File: src/rtl/sqacc_frame_ctrl_if.sv
// rtl/sqacc_frame_ctrl_if.sv - sample/result handshake bundle for sqacc_frame_ctrl
interface sqacc_frame_ctrl_if #(
  parameter int ACC_W = 20
);
  logic [7:0]       a;
  logic             valid_in;
  logic             ready_in;
  logic [ACC_W-1:0] f;
  logic             overflow;
  logic             valid_out;
  logic             ready_out;
  logic             busy;

  modport master (
    output a, valid_in, ready_out,
    input  ready_in, f, overflow, valid_out, busy
  );

  modport slave (
    input  a, valid_in, ready_out,
    output ready_in, f, overflow, valid_out, busy
  );
endinterface

File: src/rtl/sqacc_frame_ctrl.sv
// rtl/sqacc_frame_ctrl.sv - framed, flow-controlled square-accumulate sequencer
// Optional SQACC_SAT_EN: saturate the frame sum to all ones on overflow.
module sqacc_frame_ctrl #(
  parameter int FRAME_LEN = 4,
  parameter int ACC_W     = 20
) (
  input  logic               clk,
  input  logic               reset,
  sqacc_frame_ctrl_if.slave  bus
);
  localparam logic [7:0] LAST = 8'(FRAME_LEN - 1);

  logic [7:0]       cnt_q;
  logic [7:0]       a_q;
  logic             s1_vld_q;
  logic             s1_first_q;
  logic             s1_last_q;
  logic [ACC_W-1:0] acc_q;
  logic             ovf_acc_q;
  logic [ACC_W-1:0] f_q;
  logic             ovf_q;
  logic             vout_q;

  logic [15:0]      sq;
  logic [ACC_W-1:0] base;
  logic [ACC_W:0]   sum;
  logic [ACC_W-1:0] acc_d;
  logic             ovf_acc_d;
  logic             ready_in;
  logic             accept;

  // The last sample of a frame is held off while its result slot is occupied.
  assign ready_in = !((cnt_q == LAST) && ((vout_q && !bus.ready_out) || s1_last_q));
  assign accept   = bus.valid_in && ready_in;

  always_comb begin
    sq        = {8'd0, a_q} * {8'd0, a_q};
    base      = s1_first_q ? '0 : acc_q;
    sum       = {1'b0, base} + {{(ACC_W-15){1'b0}}, sq};
    ovf_acc_d = (s1_first_q ? 1'b0 : ovf_acc_q) | sum[ACC_W];
`ifdef SQACC_SAT_EN
    acc_d     = ovf_acc_d ? '1 : sum[ACC_W-1:0];
`else
    acc_d     = sum[ACC_W-1:0];
`endif
  end

  always_ff @(posedge clk) begin
    if (reset) begin
      cnt_q      <= '0;
      a_q        <= '0;
      s1_vld_q   <= 1'b0;
      s1_first_q <= 1'b0;
      s1_last_q  <= 1'b0;
      acc_q      <= '0;
      ovf_acc_q  <= 1'b0;
      f_q        <= '0;
      ovf_q      <= 1'b0;
      vout_q     <= 1'b0;
    end else begin
      s1_vld_q   <= accept;
      s1_first_q <= accept && (cnt_q == 8'd0);
      s1_last_q  <= accept && (cnt_q == LAST);
      if (accept) begin
        a_q   <= bus.a;
        cnt_q <= (cnt_q == LAST) ? 8'd0 : cnt_q + 8'd1;
      end
      if (s1_vld_q) begin
        acc_q     <= acc_d;
        ovf_acc_q <= ovf_acc_d;
      end
      // A completing frame wins over the consumer handshake in the same cycle.
      if (s1_vld_q && s1_last_q) begin
        f_q    <= acc_d;
        ovf_q  <= ovf_acc_d;
        vout_q <= 1'b1;
      end else if (vout_q && bus.ready_out) begin
        vout_q <= 1'b0;
      end
    end
  end

  assign bus.ready_in  = ready_in;
  assign bus.f         = f_q;
  assign bus.overflow  = ovf_q;
  assign bus.valid_out = vout_q;
  assign bus.busy      = (cnt_q != 8'd0) || s1_vld_q;
endmodule
File: src/flat_wrapper.sv
// flat-port wrapper written by rule: the top's interface ports become plain ports
module sqacc_frame_ctrl_flat 
#(
  parameter int FRAME_LEN = 4,
  parameter int ACC_W     = 20
)
  (clk, reset, bus_a, bus_valid_in, bus_ready_out, bus_ready_in, bus_f, bus_overflow, bus_valid_out, bus_busy);
  sqacc_frame_ctrl_if #(.ACC_W(ACC_W)) bus_i ();
  input  logic clk;
  input  logic reset;
  input wire logic [$bits(bus_i.a)-1:0] bus_a;
  input wire logic [$bits(bus_i.valid_in)-1:0] bus_valid_in;
  input wire logic [$bits(bus_i.ready_out)-1:0] bus_ready_out;
  output wire logic [$bits(bus_i.ready_in)-1:0] bus_ready_in;
  output wire logic [$bits(bus_i.f)-1:0] bus_f;
  output wire logic [$bits(bus_i.overflow)-1:0] bus_overflow;
  output wire logic [$bits(bus_i.valid_out)-1:0] bus_valid_out;
  output wire logic [$bits(bus_i.busy)-1:0] bus_busy;
  assign bus_i.a = bus_a;
  assign bus_i.valid_in = bus_valid_in;
  assign bus_i.ready_out = bus_ready_out;
  assign bus_ready_in = bus_i.ready_in;
  assign bus_f = bus_i.f;
  assign bus_overflow = bus_i.overflow;
  assign bus_valid_out = bus_i.valid_out;
  assign bus_busy = bus_i.busy;
  sqacc_frame_ctrl #(.FRAME_LEN(FRAME_LEN), .ACC_W(ACC_W)) u_core (.clk(clk), .reset(reset), .bus(bus_i));
endmodule
File: config.mk
export PLATFORM = asap7
export DESIGN_NAME = sqacc_frame_ctrl_flat
export DESIGN_NICKNAME = d
export VERILOG_FILES = /design/src/rtl/sqacc_frame_ctrl_if.sv /design/src/rtl/sqacc_frame_ctrl.sv /design/src/flat_wrapper.sv
export SDC_FILE = /design/constraint.sdc
export NUM_CORES = 1
export LEC_CHECK = 0
export ABC_AREA = 1
export BUFFER_PORTS_ARGS = -buffer_cell BUFx2_ASAP7_75t_R
export CORE_AREA = 0.8 0.8 9.4 18.1
export CORNER = WC
export DETAILED_ROUTE_END_ITERATION = 10
export DIE_AREA = 0 0 10.2 18.9
export GPL_ROUTABILITY_DRIVEN = 0
export HOLD_SLACK_MARGIN = 2.0
export PLACE_DENSITY = 0.7
export SKIP_CTS_REPAIR_TIMING = 1
export SLEW_MARGIN = 5
export SYNTH_ARGS = -nofsm -noshare
export SYNTH_HDL_FRONTEND = slang
export SYNTH_SLANG_ARGS = --single-unit
export TNS_END_PERCENT = 100
File: constraint.sdc
# times in ps, capacitances in fF
create_clock -name clk -period 1071 [get_ports clk]
set_input_delay 107.1 -clock clk [delete_from_list [all_inputs] [get_ports clk]]
set_output_delay 107.1 -clock clk [all_outputs]
set_load 5 [all_outputs]
* Word-level counts from Yosys, hierarchy flattened *
Cells that the tools add are included.

cells by class
  add/sub/neg operators = 2
  multiply operators = 1
  equal/unequal tests = 1
  reduce and logical (&&, ||, !) cells = 14
  multiplexer cells = 5
  bitwise operators = 1

operator list
  kind                                           number
  adder 20 x 16 -> 21 bit                        1
  two-way mux 20 bit                             1
  multiplier 8 x 8 -> 16 bit                     1
  adder 8 x 1 -> 8 bit, second input constant    1
  == test 8 x 2 -> 1 bit, second input constant  1
  zero test 8 bit                                1
  two-way mux 8 bit                              1
  nonzero test 8 bit                             1
  logical AND 1 bit                              7
  two-way mux 1 bit                              3
  zero test 1 bit                                2
  logical OR 1 bit                               2
  nonzero test 2 bit                             1
  OR 1 bit                                       1

storage, ports and cells
  flip-flop bits (word level) = 62
  input port bits = 12
  logic and storage cells = 34
  output and inout port bits = 24

* Logic depth before layout (Yosys ltp) *
Gate-level depths: netlist of run 1.

  depth after elaboration = 7
  mapped depth = 21
  gate-level depth less buffers = 20

* Worst setup path before layout of run 1 *
No wires, ideal clock.

  path type = register to register
  start point = reg u_core.a_q[5]
  end point = reg u_core.acc_q[13]
  arrival time = 940.3 ps
  stages on the path, launching flop included = 21
  data required time = 1043.4 ps
  setup time = 27.6 ps
  setup slack = 103.1 ps
  cells stage by stage = DFFHQNx1 BUFx4f INVx2 BUFx2 AND3x1 NOR2x1 XOR2x2 FAx1 INVx1 FAx1 INVx1 FAx1 OAI21x1 OA22x2 AND3x1 OAI21x1 NAND2x1 XOR2x2 INVx1 OA211x2 BUFx2

between the ends
  longest elaborated chain between the ends = 2

ends and longest elaborated chain
  item                        RTL line                RTL
  start: declaration          sqacc_frame_ctrl.sv:14  logic [7:0] a_q;
  start signal: assignment    sqacc_frame_ctrl.sv:65  a_q <= bus.a;
  multiplier 8 x 8 -> 16 bit  sqacc_frame_ctrl.sv:37  sq = {8'd0, a_q} * {8'd0, a_q};
  adder 20 x 16 -> 21 bit     sqacc_frame_ctrl.sv:39  sum = {1'b0, base} + {{(ACC_W-15){1'b0}}, sq};
  end signal: assignment      sqacc_frame_ctrl.sv:55  acc_q <= '0;
  end signal: assignment      sqacc_frame_ctrl.sv:69  acc_q <= acc_d;
  end: declaration            sqacc_frame_ctrl.sv:18  logic [ACC_W-1:0] acc_q;

No other way between the ends.
A chain may end at the register's enable or synchronous reset.

* Final worst setup path of run 1 *
  start point = reg u_core.a_q[1]
  end point = reg u_core.f_q[17], in the netlist u_core.bus.f[17]

between the ends
  longest elaborated chain between the ends = 2

ends and longest elaborated chain
  item                        RTL line                RTL
  multiplier 8 x 8 -> 16 bit  sqacc_frame_ctrl.sv:37
  adder 20 x 16 -> 21 bit     sqacc_frame_ctrl.sv:39
  end signal: assignment      sqacc_frame_ctrl.sv:57  f_q <= '0;
  end signal: assignment      sqacc_frame_ctrl.sv:74  f_q <= acc_d;
  end: declaration            sqacc_frame_ctrl.sv:20  logic [ACC_W-1:0] f_q;

No other way between the ends.

==> results of run 1 <==
-- routing by layer --
metal  routed length [um]  part of all wire (%)  vias to the layer above  global-route usage, %
M7                      0                     0                        -                      0
M4                     66                   5.0                       24                   2.02
M6                      0                     0                        0                      0
M5                     22                   1.7                        0                   2.02
M1                      -                     -                     1967                      -
M3                    682                    52                      167                   18.3
M2                    538                    41                     2725                   20.3
-- placed cells by master (no fill, tap or decap), types with 6 or more instances in the layout --
cell type and instances:
OA21x2 62, DFFHQNx1 62, BUFx2 44, NOR2x2 6, AOI21x1 40, AO21x1 30
NOR2x1 63, OA211x2 8, NAND2x1 32, BUFx4 9, XNOR2x2 6, INVx1 115
AND3x1 14, XOR2x2 44, FAx1 24, AND2x2 23, OAI21x1 24
-- path summary, 6_finish.rpt --
check | from | to | slack [ps] | cells past startpoint
min reg2reg | u_core.bus.f[4] | u_core.bus.f[4] | 79 | 1
min | bus_a[4] | u_core.a_q[4] | 50 | 2
max | u_core.a_q[1] | u_core.bus.f[17] | 60 | 18
max reg2reg | u_core.a_q[1] | u_core.bus.f[17] | 60 | 18
-- kinds of logic (layout without fill, tap and decap cells) --
kind of cell,after synthesis,count (layout),synth area share [%]
xor gates and xnor gates,52,52,11.2
DFF,62,62,24.3
adders and majority gates,25,25,6.75
AOI/OAI and AO/OA,180,180,26.2
buffers and inverters,159,181,11.8
and+or+nand+nor,156,156,19.8
-- worst register-to-register path: stages (launching register included) --
cell and delay, ps:
DFFHQNx1 125, NOR2x1 59, AND3x1 69, NOR2x1 41
XOR2x2 61, FAx1 57, INVx1 27, FAx1 64
INVx1 30, FAx1 152, OAI21x1 41, OA22x2 48
AND3x1 49, OAI21x1 28, NAND2x1 33, NAND3x1 20
NAND2x1 20, XOR2x2 47, AOI21x1 20
-- state kept, by name, summed over array words and instances (netlist names) --
signal	flops
u_core.cnt_q	8
u_core.bus.valid_out	1
u_core.s1_first_q	1
u_core.s1_vld_q	1
u_core.a_q	8
u_core.s1_last_q	1
u_core.acc_q	20
u_core.bus.overflow	1
u_core.ovf_acc_q	1
u_core.bus.f	20
-- per-stage QoR --
step                      total power, W  std cells  area, um^2  setup WS [ps]
after floorplan                 0.000110        634        74.5            103
after global placement          0.000114        768        78.3           74.6
final                           0.000163        784        80.8           59.9
after global routing            0.000169        784        80.8           9.46
after detailed placement        0.000114        768        78.3           58.1
after CTS                       0.000164        784        80.8           52.0
-- layout make-up --
class	count	area (um^2)	area share, %
inverter	121	5.57	6.90
tap	128	3.73	4.62
multi-input combinational	413	47.7	59.0
sequential	62	18.1	22.4
clock buffer	13	1.97	2.44
clock inverter	3	0.525	0.650
timing repair buffer	44	3.21	3.97
-- power by group through the flow --
stage | registers, W | clock network (W) | logic [W]
2_1_floorplan | 0.0000597 | 0 | 0.0000501
3_3_place_gp | 0.0000611 | 0 | 0.0000526
3_5_place_dp | 0.0000611 | 0 | 0.0000527
4_1_cts | 0.0000590 | 0.0000523 | 0.0000530
5_1_grt | 0.0000591 | 0.0000542 | 0.0000555
6_report | 0.0000590 | 0.0000516 | 0.0000527
==> results by group, run 1 <==
Cells and area
  • Post-layout net count: 687
  • Final Util: a little over half
  • ANT cells: 0
  • Layout cell share with drive strength beyond 1: 34.3%
  • P&R area growth vs syn: 8.37%
  • Filler cell count: 838

Worst setup path
  • Crit path required time: 1140 ps
  • CP max stage cell: FAx1
  • Crit start category: flop
  • Endpoint class of the critical path: flop
  • Crit Path Category: flop to flop
  • Most frequent CP cell: FAx1
  • Top delay family on crit path: simple AND/OR/NAND/NOR gates
  • Critical Path, Cell by Cell: NOR2x1 > AND3x1 > NOR2x1 > XOR2x2 > FAx1 > INVx1 > FAx1 > INVx1 > FAx1 > OAI21x1 > OA22x2 > AND3x1 > OAI21x1 > NAND2x1 > NAND3x1 > NAND2x1 > XOR2x2 > AOI21x1
  • WP buf/inv: 2
  • Worst Path Max Fanout: 7
  • CP max stage delay: 152 ps
  • Worst EP arrival: 1080 ps

Timing
  • RSZ-0062 raised after global routing: false
  • Worst-Margin Slew: about 250 ps
  • Period utilization: between 90% and 100%
  • Hold Slack: between 50 and 60 ps
  • Clock skew: approximately 7.5 ps
  • Slew margin rel.: between 20% and 30%
  • F_max: about 990 MHz
  • Final Max Slew Viols: 0
  • Final Hold Viols: 0
  • Final setup TNS: 0 ps
  • Fin crit period: between 1000 and 1500 ps
  • Final setup violation count: 0

Drt
  • Avg WL per Cell: 1.67 um
  • Iteration-0 DRC Markers: 74
  • First-pass DRT Iterations: 3
  • Antenna-violating nets left: 0
  • Residual DRC: 0
  • Vias: between 4000 and 5000
  • Vias per cell: 6.23
  • WL final: roughly 1.3 mm

Power and ir drop
  • Power per Cell Area: a little over 2000 mW/mm^2
  • Combinational share of power: around a third
  • Peak VDD IR: 977 uV
  • Sequential group share of total power: between 30% and 40%
  • Clock share of power: between 30% and 40%
  • Switching share of power: around a third
  • Leak: between 1000 and 1500 nW
  • NetSw: 0.0000528 W
  • P_int: 0.000110 W

Yosys
  • Post-synth net total: 670
  • Syn Inst Count: between 600 and 700
  • Share of the synthesized area in the top cell type: between 20% and 30%
  • Commonest cells post-synth: INVx1 (116), NOR2x1 (63), DFFHQNx1 (62), OA21x2 (62), XOR2x2 (44)
  • Mapped Avg Cell Area: 0.118 um^2
  • Top cells by area, synth: DFFHQNx1 (24%), XOR2x2 (9.5%), OA21x2 (8.5%), NOR2x1 (7.4%), INVx1 (6.8%)
  • Synth Flop Type: DFFHQNx1
  • Yosys warns: 1
  • Sequential share of the synthesized area: 24.3%
  • Synthesized area: between 70 and 80 um^2
  • Post-synth ARST share: 0%
  • Leading area contributor after synthesis: DFFHQNx1
  • Most frequent cell after synthesis: INVx1
  • Synth cell types: 40
  • Synthesized flop and latch total: 62

Global route
  • Gr ovfl total: 0
  • Total GRT Usage: a little under 9%
  • First-pass GRT wire length: roughly 2.2 mm
  • Vias in the first global route: 4732
  • Largest net degree at the start of global routing: 44

CTS
  • Htree depth: 3
  • Clk slew on worst S/H paths: 33 ps
  • Worst-Skew Late Latency: between 90 and 100 ps
  • Clock sink count: a little over 60
  • Root buffer cell: BUFx4
  • TritonCTS clock tree: done
  • Bufs on Longest Clock Path: 2
  • Num CTS Buffers: 9

Floorplanning
  • Starting Density: between 50% and 60%
  • Die H: 18.9 um
  • I/O pin count: 36
  • Die ar.: ~190 um^2
  • Chip width: about 10 um
  • Core area: about 150 um^2
  • Row Count: 64

Placed design
  • Port Buffers: 35
  • Final HPWL DP: 1.06 mm

Min path
  • Hold crit path type: input port to flop

Flow run
  • Max-cap violation count: 0

Status
  • Status: completed
(Power assumes the default switching activity.)
==> run 2: changes to the inputs <==
- CELL_PAD_IN_SITES_DETAIL_PLACEMENT: unset -> 1
- CELL_PAD_IN_SITES_GLOBAL_PLACEMENT: unset -> 1
- CORE_AREA: 0.8 0.8 9.4 18.1 -> 0.8 0.8 9.7 18.6
- DIE_AREA: 0 0 10.2 18.9 -> 0 0 10.5 19.4
- PLACE_DENSITY: 0.7 -> 0.81
- SKIP_LAST_GASP: unset -> 1
==> results by group, run 2 (same netlist as run 1, synthesis figures left out) <==
Status
  • Status: completed (unchanged)

Floorplanning
  • Die ar.: 204 um^2 (was 193 um^2)
  • Chip width: 10.5 um (was 10.2 um)
  • I/O pin count: 36 (unchanged)
  • Starting Density: 47.9% (was 50.2%)
  • Die H: 19.4 um (was 18.9 um)
  • Core area: 155 um^2 (was 148 um^2)
  • Row Count: 65 (was 64)

Worst setup path
  • Critical Path End: u_core.bus.f[19] (was u_core.bus.f[17])
  • Endpoint class of the critical path: flop (unchanged)
  • Number of cells on the critical path: 19 (was 18)
  • Crit path required time: 1139 ps (was 1140 ps)
  • Top delay family on crit path: compound AO/OA/AOI/OAI gates (was simple AND/OR/NAND/NOR gates)
  • Worst R2R Setup Slack: 45 ps (was 60 ps)
  • Crit start category: flop (unchanged)
  • Reg2Reg Depth: 19 (was 18)
  • Crit path from: u_core.a_q[7] (was u_core.a_q[1])
  • Worst EP arrival: 1093 ps (was 1080 ps)
  • Worst Path Max Fanout: 6 (was 7)
  • Reg2reg end: u_core.bus.f[19] (was u_core.bus.f[17])
  • CP max stage cell: DFFHQNx1 (was FAx1)
  • Reg-to-reg startpoint: u_core.a_q[7] (was u_core.a_q[1])
  • WP buf/inv: 4 (was 2)
  • Crit Path Category: flop to flop (unchanged)
  • CP max stage delay: 148 ps (was 152 ps)
  • Critical Path, Cell by Cell: INVx3 > AO22x1 > AND2x2 > AO21x1 > FAx1 > INVx1 > FAx1 > INVx1 > FAx1 > XOR2x2 > AOI21x1 > INVx1 > AO221x1 > OAI21x1 > NAND2x1 > NAND2x1 > OAI21x1 > XNOR2x1 > AOI21x1 (was NOR2x1 > AND3x1 > NOR2x1 > XOR2x2 > FAx1 > INVx1 > FAx1 > INVx1 > FAx1 > OAI21x1 > OA22x2 > AND3x1 > OAI21x1 > NAND2x1 > NAND3x1 > NAND2x1 > XOR2x2 > AOI21x1)

Drt
  • Iteration-0 DRC Markers: 77 (was 74)
  • WL final: 1.56 mm (was 1.31 mm)
  • Vias per cell: 6.39 (was 6.23)
  • Avg WL per Cell: 1.98 um (was 1.67 um)
  • Residual DRC: 0 (unchanged)
  • Antenna-violating nets left: 0 (unchanged)
  • Vias: 5049 (was 4883)
  • First-pass DRT Iterations: 3 (unchanged)

Cells and area
  • ANT cells: 0 (unchanged)
  • Fin cells: 790 (was 784)
  • Commonest non-fill, non-tap cell in the layout: INVx1 (unchanged)
  • Most frequent cells in the layout: INVx1 (115), NOR2x1 (63), OA21x2 (62), DFFHQNx1 (62), BUFx2 (48) (was INVx1 (115), NOR2x1 (63), OA21x2 (62), DFFHQNx1 (62))
  • P&R area growth vs syn: 8.88% (was 8.37%)
  • Post-layout net count: 691 (was 687)
  • Layout cell share with drive strength beyond 1: 34.7% (was 34.3%)

CTS
  • Worst-Skew Late Latency: 94 ps (was 93 ps)
  • Clock sink count: 62 (unchanged)
  • Num CTS Buffers: 9 (unchanged)
  • Htree depth: 3 (unchanged)
  • TritonCTS clock tree: done (unchanged)
  • Root buffer cell: BUFx4 (unchanged)
  • Bufs on Longest Clock Path: 2 (unchanged)
  • Clk slew on worst S/H paths: 38 ps (was 33 ps)

Global route
  • Gr ovfl total: 0 (unchanged)
  • Total GRT Usage: 9.60% (was 8.78%)
  • Largest net degree at the start of global routing: 44 (unchanged)
  • First-pass GRT wire length: 2.52 mm (was 2.18 mm)
  • Vias in the first global route: 5297 (was 4732)

Placed design
  • Port Buffers: 35 (unchanged)
  • Dpl cells: 774 (was 768)
  • Worst slack, placed: 58.9 ps (was 58.1 ps)
  • Final HPWL DP: 1.27 mm (was 1.06 mm)

Timing
  • Slew margin rel.: 22.0% (was 23.1%)
  • Final Max Slew Viols: 0 (unchanged)
  • Final setup TNS: 0 ps (unchanged)
  • Worst-Margin Slew: 250 ps (was 246 ps)
  • Setup ws final: 45.4 ps (was 59.9 ps)
  • Final Hold Viols: 0 (unchanged)
  • Final setup violation count: 0 (unchanged)
  • RSZ-0062 raised after global routing: false (unchanged)
  • Hold Slack: 46.7 ps (was 50.2 ps)
  • Clock skew: 7.84 ps (was 7.46 ps)
  • Period utilization: 95.8% (was 94.4%)
  • Fin crit period: 1026 ps (was 1011 ps)
  • F_max: 975 MHz (was 989 MHz)

Min path
  • Hold path depth: 2 (unchanged)
  • Hold crit path type: input port to flop (unchanged)

Flow run
  • Max-cap violation count: 0 (unchanged)

Power and ir drop
  • Leak: 1020 nW (was 1010 nW)
  • Power per Cell Area: 2050 mW/mm^2 (was 2020 mW/mm^2)
  • Peak VDD IR: 862 uV (was 977 uV)
run 2: cell count changes in the layout (fill, tap and decap cells not counted):
| cell | change |
|---|---|
| BUFx2 | +4 |
| INVx3 | +1 |
| BUFx24 | +1 |
| INVx6 | +2 |
| INVx5 | -1 |
| BUFx10 | -3 |
run 2: cell type report:
cell class              count  area (um^2)
fillers                  1134         74.3
flip-flops and latches     62         18.1
clock buffers              11         1.79
well taps                 130         3.79
multi-input cells         413         47.7
clock inverters             5        0.729
inverters                 121         5.57
repair buffers             48         3.50
run 2: through the flow:
stage	total power (W)	util [%]	instance area (um^2)
5_1_grt	0.000171	52.2	81.1
3_3_place_gp	0.000114	50.6	78.6
2_1_floorplan	0.000110	-	74.5
3_5_place_dp	0.000115	50.6	78.6
4_1_cts	0.000167	52.2	81.1
6_report	0.000166	52.2	81.1
run 2: metal layers:
layer | part of all wire (%) | track usage [%] | vias up | wire length (um)
M5 | 3.1 | 2.93 | 0 | 49
M2 | 32 | 16.8 | 2877 | 500
M3 | 60 | 23.9 | 160 | 941
M4 | 4.5 | 1.87 | 36 | 70
M6 | 0 | 0 | 0 | 0
M7 | 0 | 0 | - | 0
M1 | - | - | 1976 | -
run 2: worst min path at each step:
stage	from	endpoint	slack [ps]
2_1_floorplan	u_core.bus.f[4]	u_core.bus.f[4]	76
3_3_place_gp	u_core.bus.f[4]	u_core.bus.f[4]	78
3_5_place_dp	u_core.acc_q[4]	u_core.acc_q[4]	80
4_1_cts	bus_a[2]	u_core.a_q[2]	45
5_1_grt	bus_a[2]	u_core.a_q[2]	42
6_report	bus_a[2]	u_core.a_q[2]	47
run 2: power by group:
part / switching [W] / internal (W)
Clock: 0.0000243 / 0.0000290
Sequential: 0.00000244 / 0.0000563
Combinational: 0.0000297 / 0.0000236
Total: 0.0000564 / 0.000109
==> run 3: changes to the inputs <==
- CORE_AREA: 0.8 0.8 9.7 18.6 -> 0.8 0.8 11.3 21.8
- DIE_AREA: 0 0 10.5 19.4 -> 0 0 12.1 22.6
- PLACE_DENSITY: 0.81 -> 0.64
- clock period: 1071 -> 860 ps (I/O delays scaled with it)
==> results by group, run 3 (same netlist as run 1, synthesis figures left out) <==
Status
  • Status: finished, violations left (was completed)
  • Failing checks: setup timing

Drt
  • Residual DRC: 0 (unchanged)
  • WL final: 1.73 mm (was 1.56 mm)
  • Avg WL per Cell: 1.92 um (was 1.98 um)
  • Vias per cell: 5.84 (was 6.39)
  • Vias: 5259 (was 5049)
  • Iteration-0 DRC Markers: 41 (was 77)
  • Antenna-violating nets left: 0 (unchanged)
  • First-pass DRT Iterations: 4 (was 3)

Floorplanning
  • I/O pin count: 36 (unchanged)
  • Starting Density: 34.2% (was 47.9%)
  • Die H: 22.6 um (was 19.4 um)
  • Core area: 218 um^2 (was 155 um^2)
  • Row Count: 77 (was 65)
  • Chip width: 12.1 um (was 10.5 um)
  • Die ar.: 273 um^2 (was 204 um^2)

Worst setup path
  • Reg-to-reg startpoint: u_core.a_q[1] (was u_core.a_q[7])
  • Worst Path Max Fanout: 4 (was 6)
  • Crit path required time: 928 ps (was 1139 ps)
  • Worst EP arrival: 971 ps (was 1093 ps)
  • Top delay family on crit path: XOR/XNOR gates (was compound AO/OA/AOI/OAI gates)
  • Critical Path, Cell by Cell: BUFx6f > BUFx3 > NOR2x2 > XOR2x2 > XOR2x2 > FAx1 > XOR2x2 > FAx1 > BUFx3 > XOR2x2 > NOR2x1 > OA22x2 > AND3x4 > OAI21x1 > NAND2x1 > NAND3x1 > NAND2x1 > XOR2x2 > AOI21x1 (was INVx3 > AO22x1 > AND2x2 > AO21x1 > FAx1 > INVx1 > FAx1 > INVx1 > FAx1 > XOR2x2 > AOI21x1 > INVx1 > AO221x1 > OAI21x1 > NAND2x1 > NAND2x1 > OAI21x1 > XNOR2x1 > AOI21x1)
  • Crit path from: u_core.a_q[1] (was u_core.a_q[7])
  • Reg2Reg Depth: 19 (unchanged)
  • CP max stage cell: FAx1 (was DFFHQNx1)
  • Reg2reg end: u_core.bus.f[17] (was u_core.bus.f[19])
  • WP buf/inv: 3 (was 4)
  • CP max stage delay: 92 ps (was 148 ps)
  • Most frequent CP cell: XOR2x2
  • Worst R2R Setup Slack: -44 ps (was 45 ps)
  • Endpoint class of the critical path: flop (unchanged)
  • Crit start category: flop (unchanged)
  • Crit Path Category: flop to flop (unchanged)

CTS
  • Htree depth: 3 (unchanged)
  • Num CTS Buffers: 9 (unchanged)
  • TritonCTS clock tree: done (unchanged)
  • Clk slew on worst S/H paths: 36 ps (was 38 ps)
  • Bufs on Longest Clock Path: 2 (unchanged)
  • Root buffer cell: BUFx4 (unchanged)
  • Worst-Skew Late Latency: 94 ps (about the same)
  • Clock sink count: 62 (unchanged)

Cells and area
  • P&R area growth vs syn: 20.1% (was 8.88%)
  • Post-layout net count: 778 (was 691)
  • Fin cells: 901 (was 790)
  • Final Util: 41.1% (was 52.2%)
  • Layout cell share with drive strength beyond 1: 44.6% (was 34.7%)
  • ANT cells: 0 (unchanged)
  • Commonest non-fill, non-tap cell in the layout: INVx1 (unchanged)
  • Most frequent cells in the layout: INVx1 (109), BUFx2 (100), OA21x2 (62), DFFHQNx1 (61), NOR2x1 (56) (was INVx1 (115), NOR2x1 (63), OA21x2 (62), DFFHQNx1 (62), BUFx2 (48))
  • Filler cell count: 1446 (was 1134)

Timing
  • Clock skew: 7.65 ps (was 7.84 ps)
  • RSZ-0062 raised after global routing: true (was false)
  • Setup ws final: -43.8 ps (was 45.4 ps)
  • Final setup violation count: 18 (was 0)
  • Hold Slack: 25.2 ps (was 46.7 ps)
  • F_max: 1110 MHz (was 975 MHz)
  • Final Hold Viols: 0 (unchanged)
  • Final Max Slew Viols: 0 (unchanged)
  • Period utilization: 105% (was 95.8%)
  • Slew margin rel.: 17.3% (was 22.0%)
  • Worst-Margin Slew: 265 ps (was 250 ps)
  • Final setup TNS: -340 ps (was 0 ps)
  • Fin crit period: 904 ps (was 1026 ps)

Global route
  • Largest net degree at the start of global routing: 44 (unchanged)
  • Gr ovfl total: 0 (unchanged)
  • First-pass GRT wire length: 2.74 mm (was 2.52 mm)
  • Total GRT Usage: 7.91% (was 9.60%)
  • Vias in the first global route: 5492 (was 5297)

Placed design
  • Final HPWL DP: 1.40 mm (was 1.27 mm)
  • Port Buffers: 35 (unchanged)
  • Dpl cells: 867 (was 774)

Min path
  • Hold path depth: 2 (unchanged)
  • Hold crit path type: input port to flop (unchanged)
  • Hold_sp: bus_a[3] (was bus_a[2])
  • Hold EP: u_core.a_q[3] (was u_core.a_q[2])

Flow run
  • Max-cap violation count: 0 (unchanged)

Power and ir drop
  • Power per Cell Area: 2380 mW/mm^2 (was 2050 mW/mm^2)
  • Peak VDD IR: 686 uV (was 862 uV)
  • Leak: 1200 nW (was 1020 nW)
==> run 3: report_power, final <==
part           total (W)  leakage [nW]  internal (W)  switching (W)
Sequential     0.0000722           165     0.0000702     0.00000179
Combinational  0.0000846          1000     0.0000414      0.0000423
Clock          0.0000558          33.1     0.0000285      0.0000272
Total           0.000213          1200      0.000140      0.0000713
==> run 3: worst max-delay path by stage <==
stage / endpoint / slack, ps / depth (start not counted)
2_1_floorplan: u_core.acc_q[13] / -53 / 20
3_3_place_gp: u_core.acc_q[17] / -46 / 19
4_1_cts: u_core.bus.f[17] / -70 / 18
5_1_grt: u_core.bus.f[17] / -79 / 19
3_5_place_dp: u_core.bus.f[17] / -56 / 18
6_report: u_core.bus.f[17] / -44 / 19
==> run 3: final cells by class <==
type,instances,area [um^2],area share [%]
clock buffer,13,1.60,1.79
clock inverter,3,0.277,0.310
inverter,121,5.70,6.37
multi-input combinational,413,48.5,54.2
sequential,62,18.1,20.2
tap,154,4.49,5.02
timing repair buffer,135,10.8,12.1
==> run 3: stage by stage <==
stage	instance area, um^2	setup slack (ps)	total power, W
5_1_grt	89.5	-79.3	0.000220
3_3_place_gp	85.4	-46.3	0.000153
3_5_place_dp	85.4	-56.1	0.000154
2_1_floorplan	75.2	-53.4	0.000137
6_report	89.5	-43.8	0.000213
4_1_cts	87.2	-69.9	0.000208
==> run 3: per-layer routing <==
metal  track usage, %  vias up  routed length [um]
M6                  0        0                   0
M2               14.5     2957                 615
M4               1.27       26                  57
M3               20.0      127                1030
M7                  0        -                   0
M5               1.64        0                  26
M1                  -     2149                   -
==> run 3: worst reg2reg max path, stage delays in order (launching register included) <==
cell and delay [ps]:
DFFHQNx1 86, BUFx6f 37, BUFx3 34, NOR2x2 20, XOR2x2 46, XOR2x2 55, FAx1 92, XOR2x2 64
FAx1 76, BUFx3 40, XOR2x2 53, NOR2x1 19, OA22x2 45, AND3x4 43, OAI21x1 26, NAND2x1 29
NAND3x1 27, NAND2x1 20, XOR2x2 46, AOI21x1 20
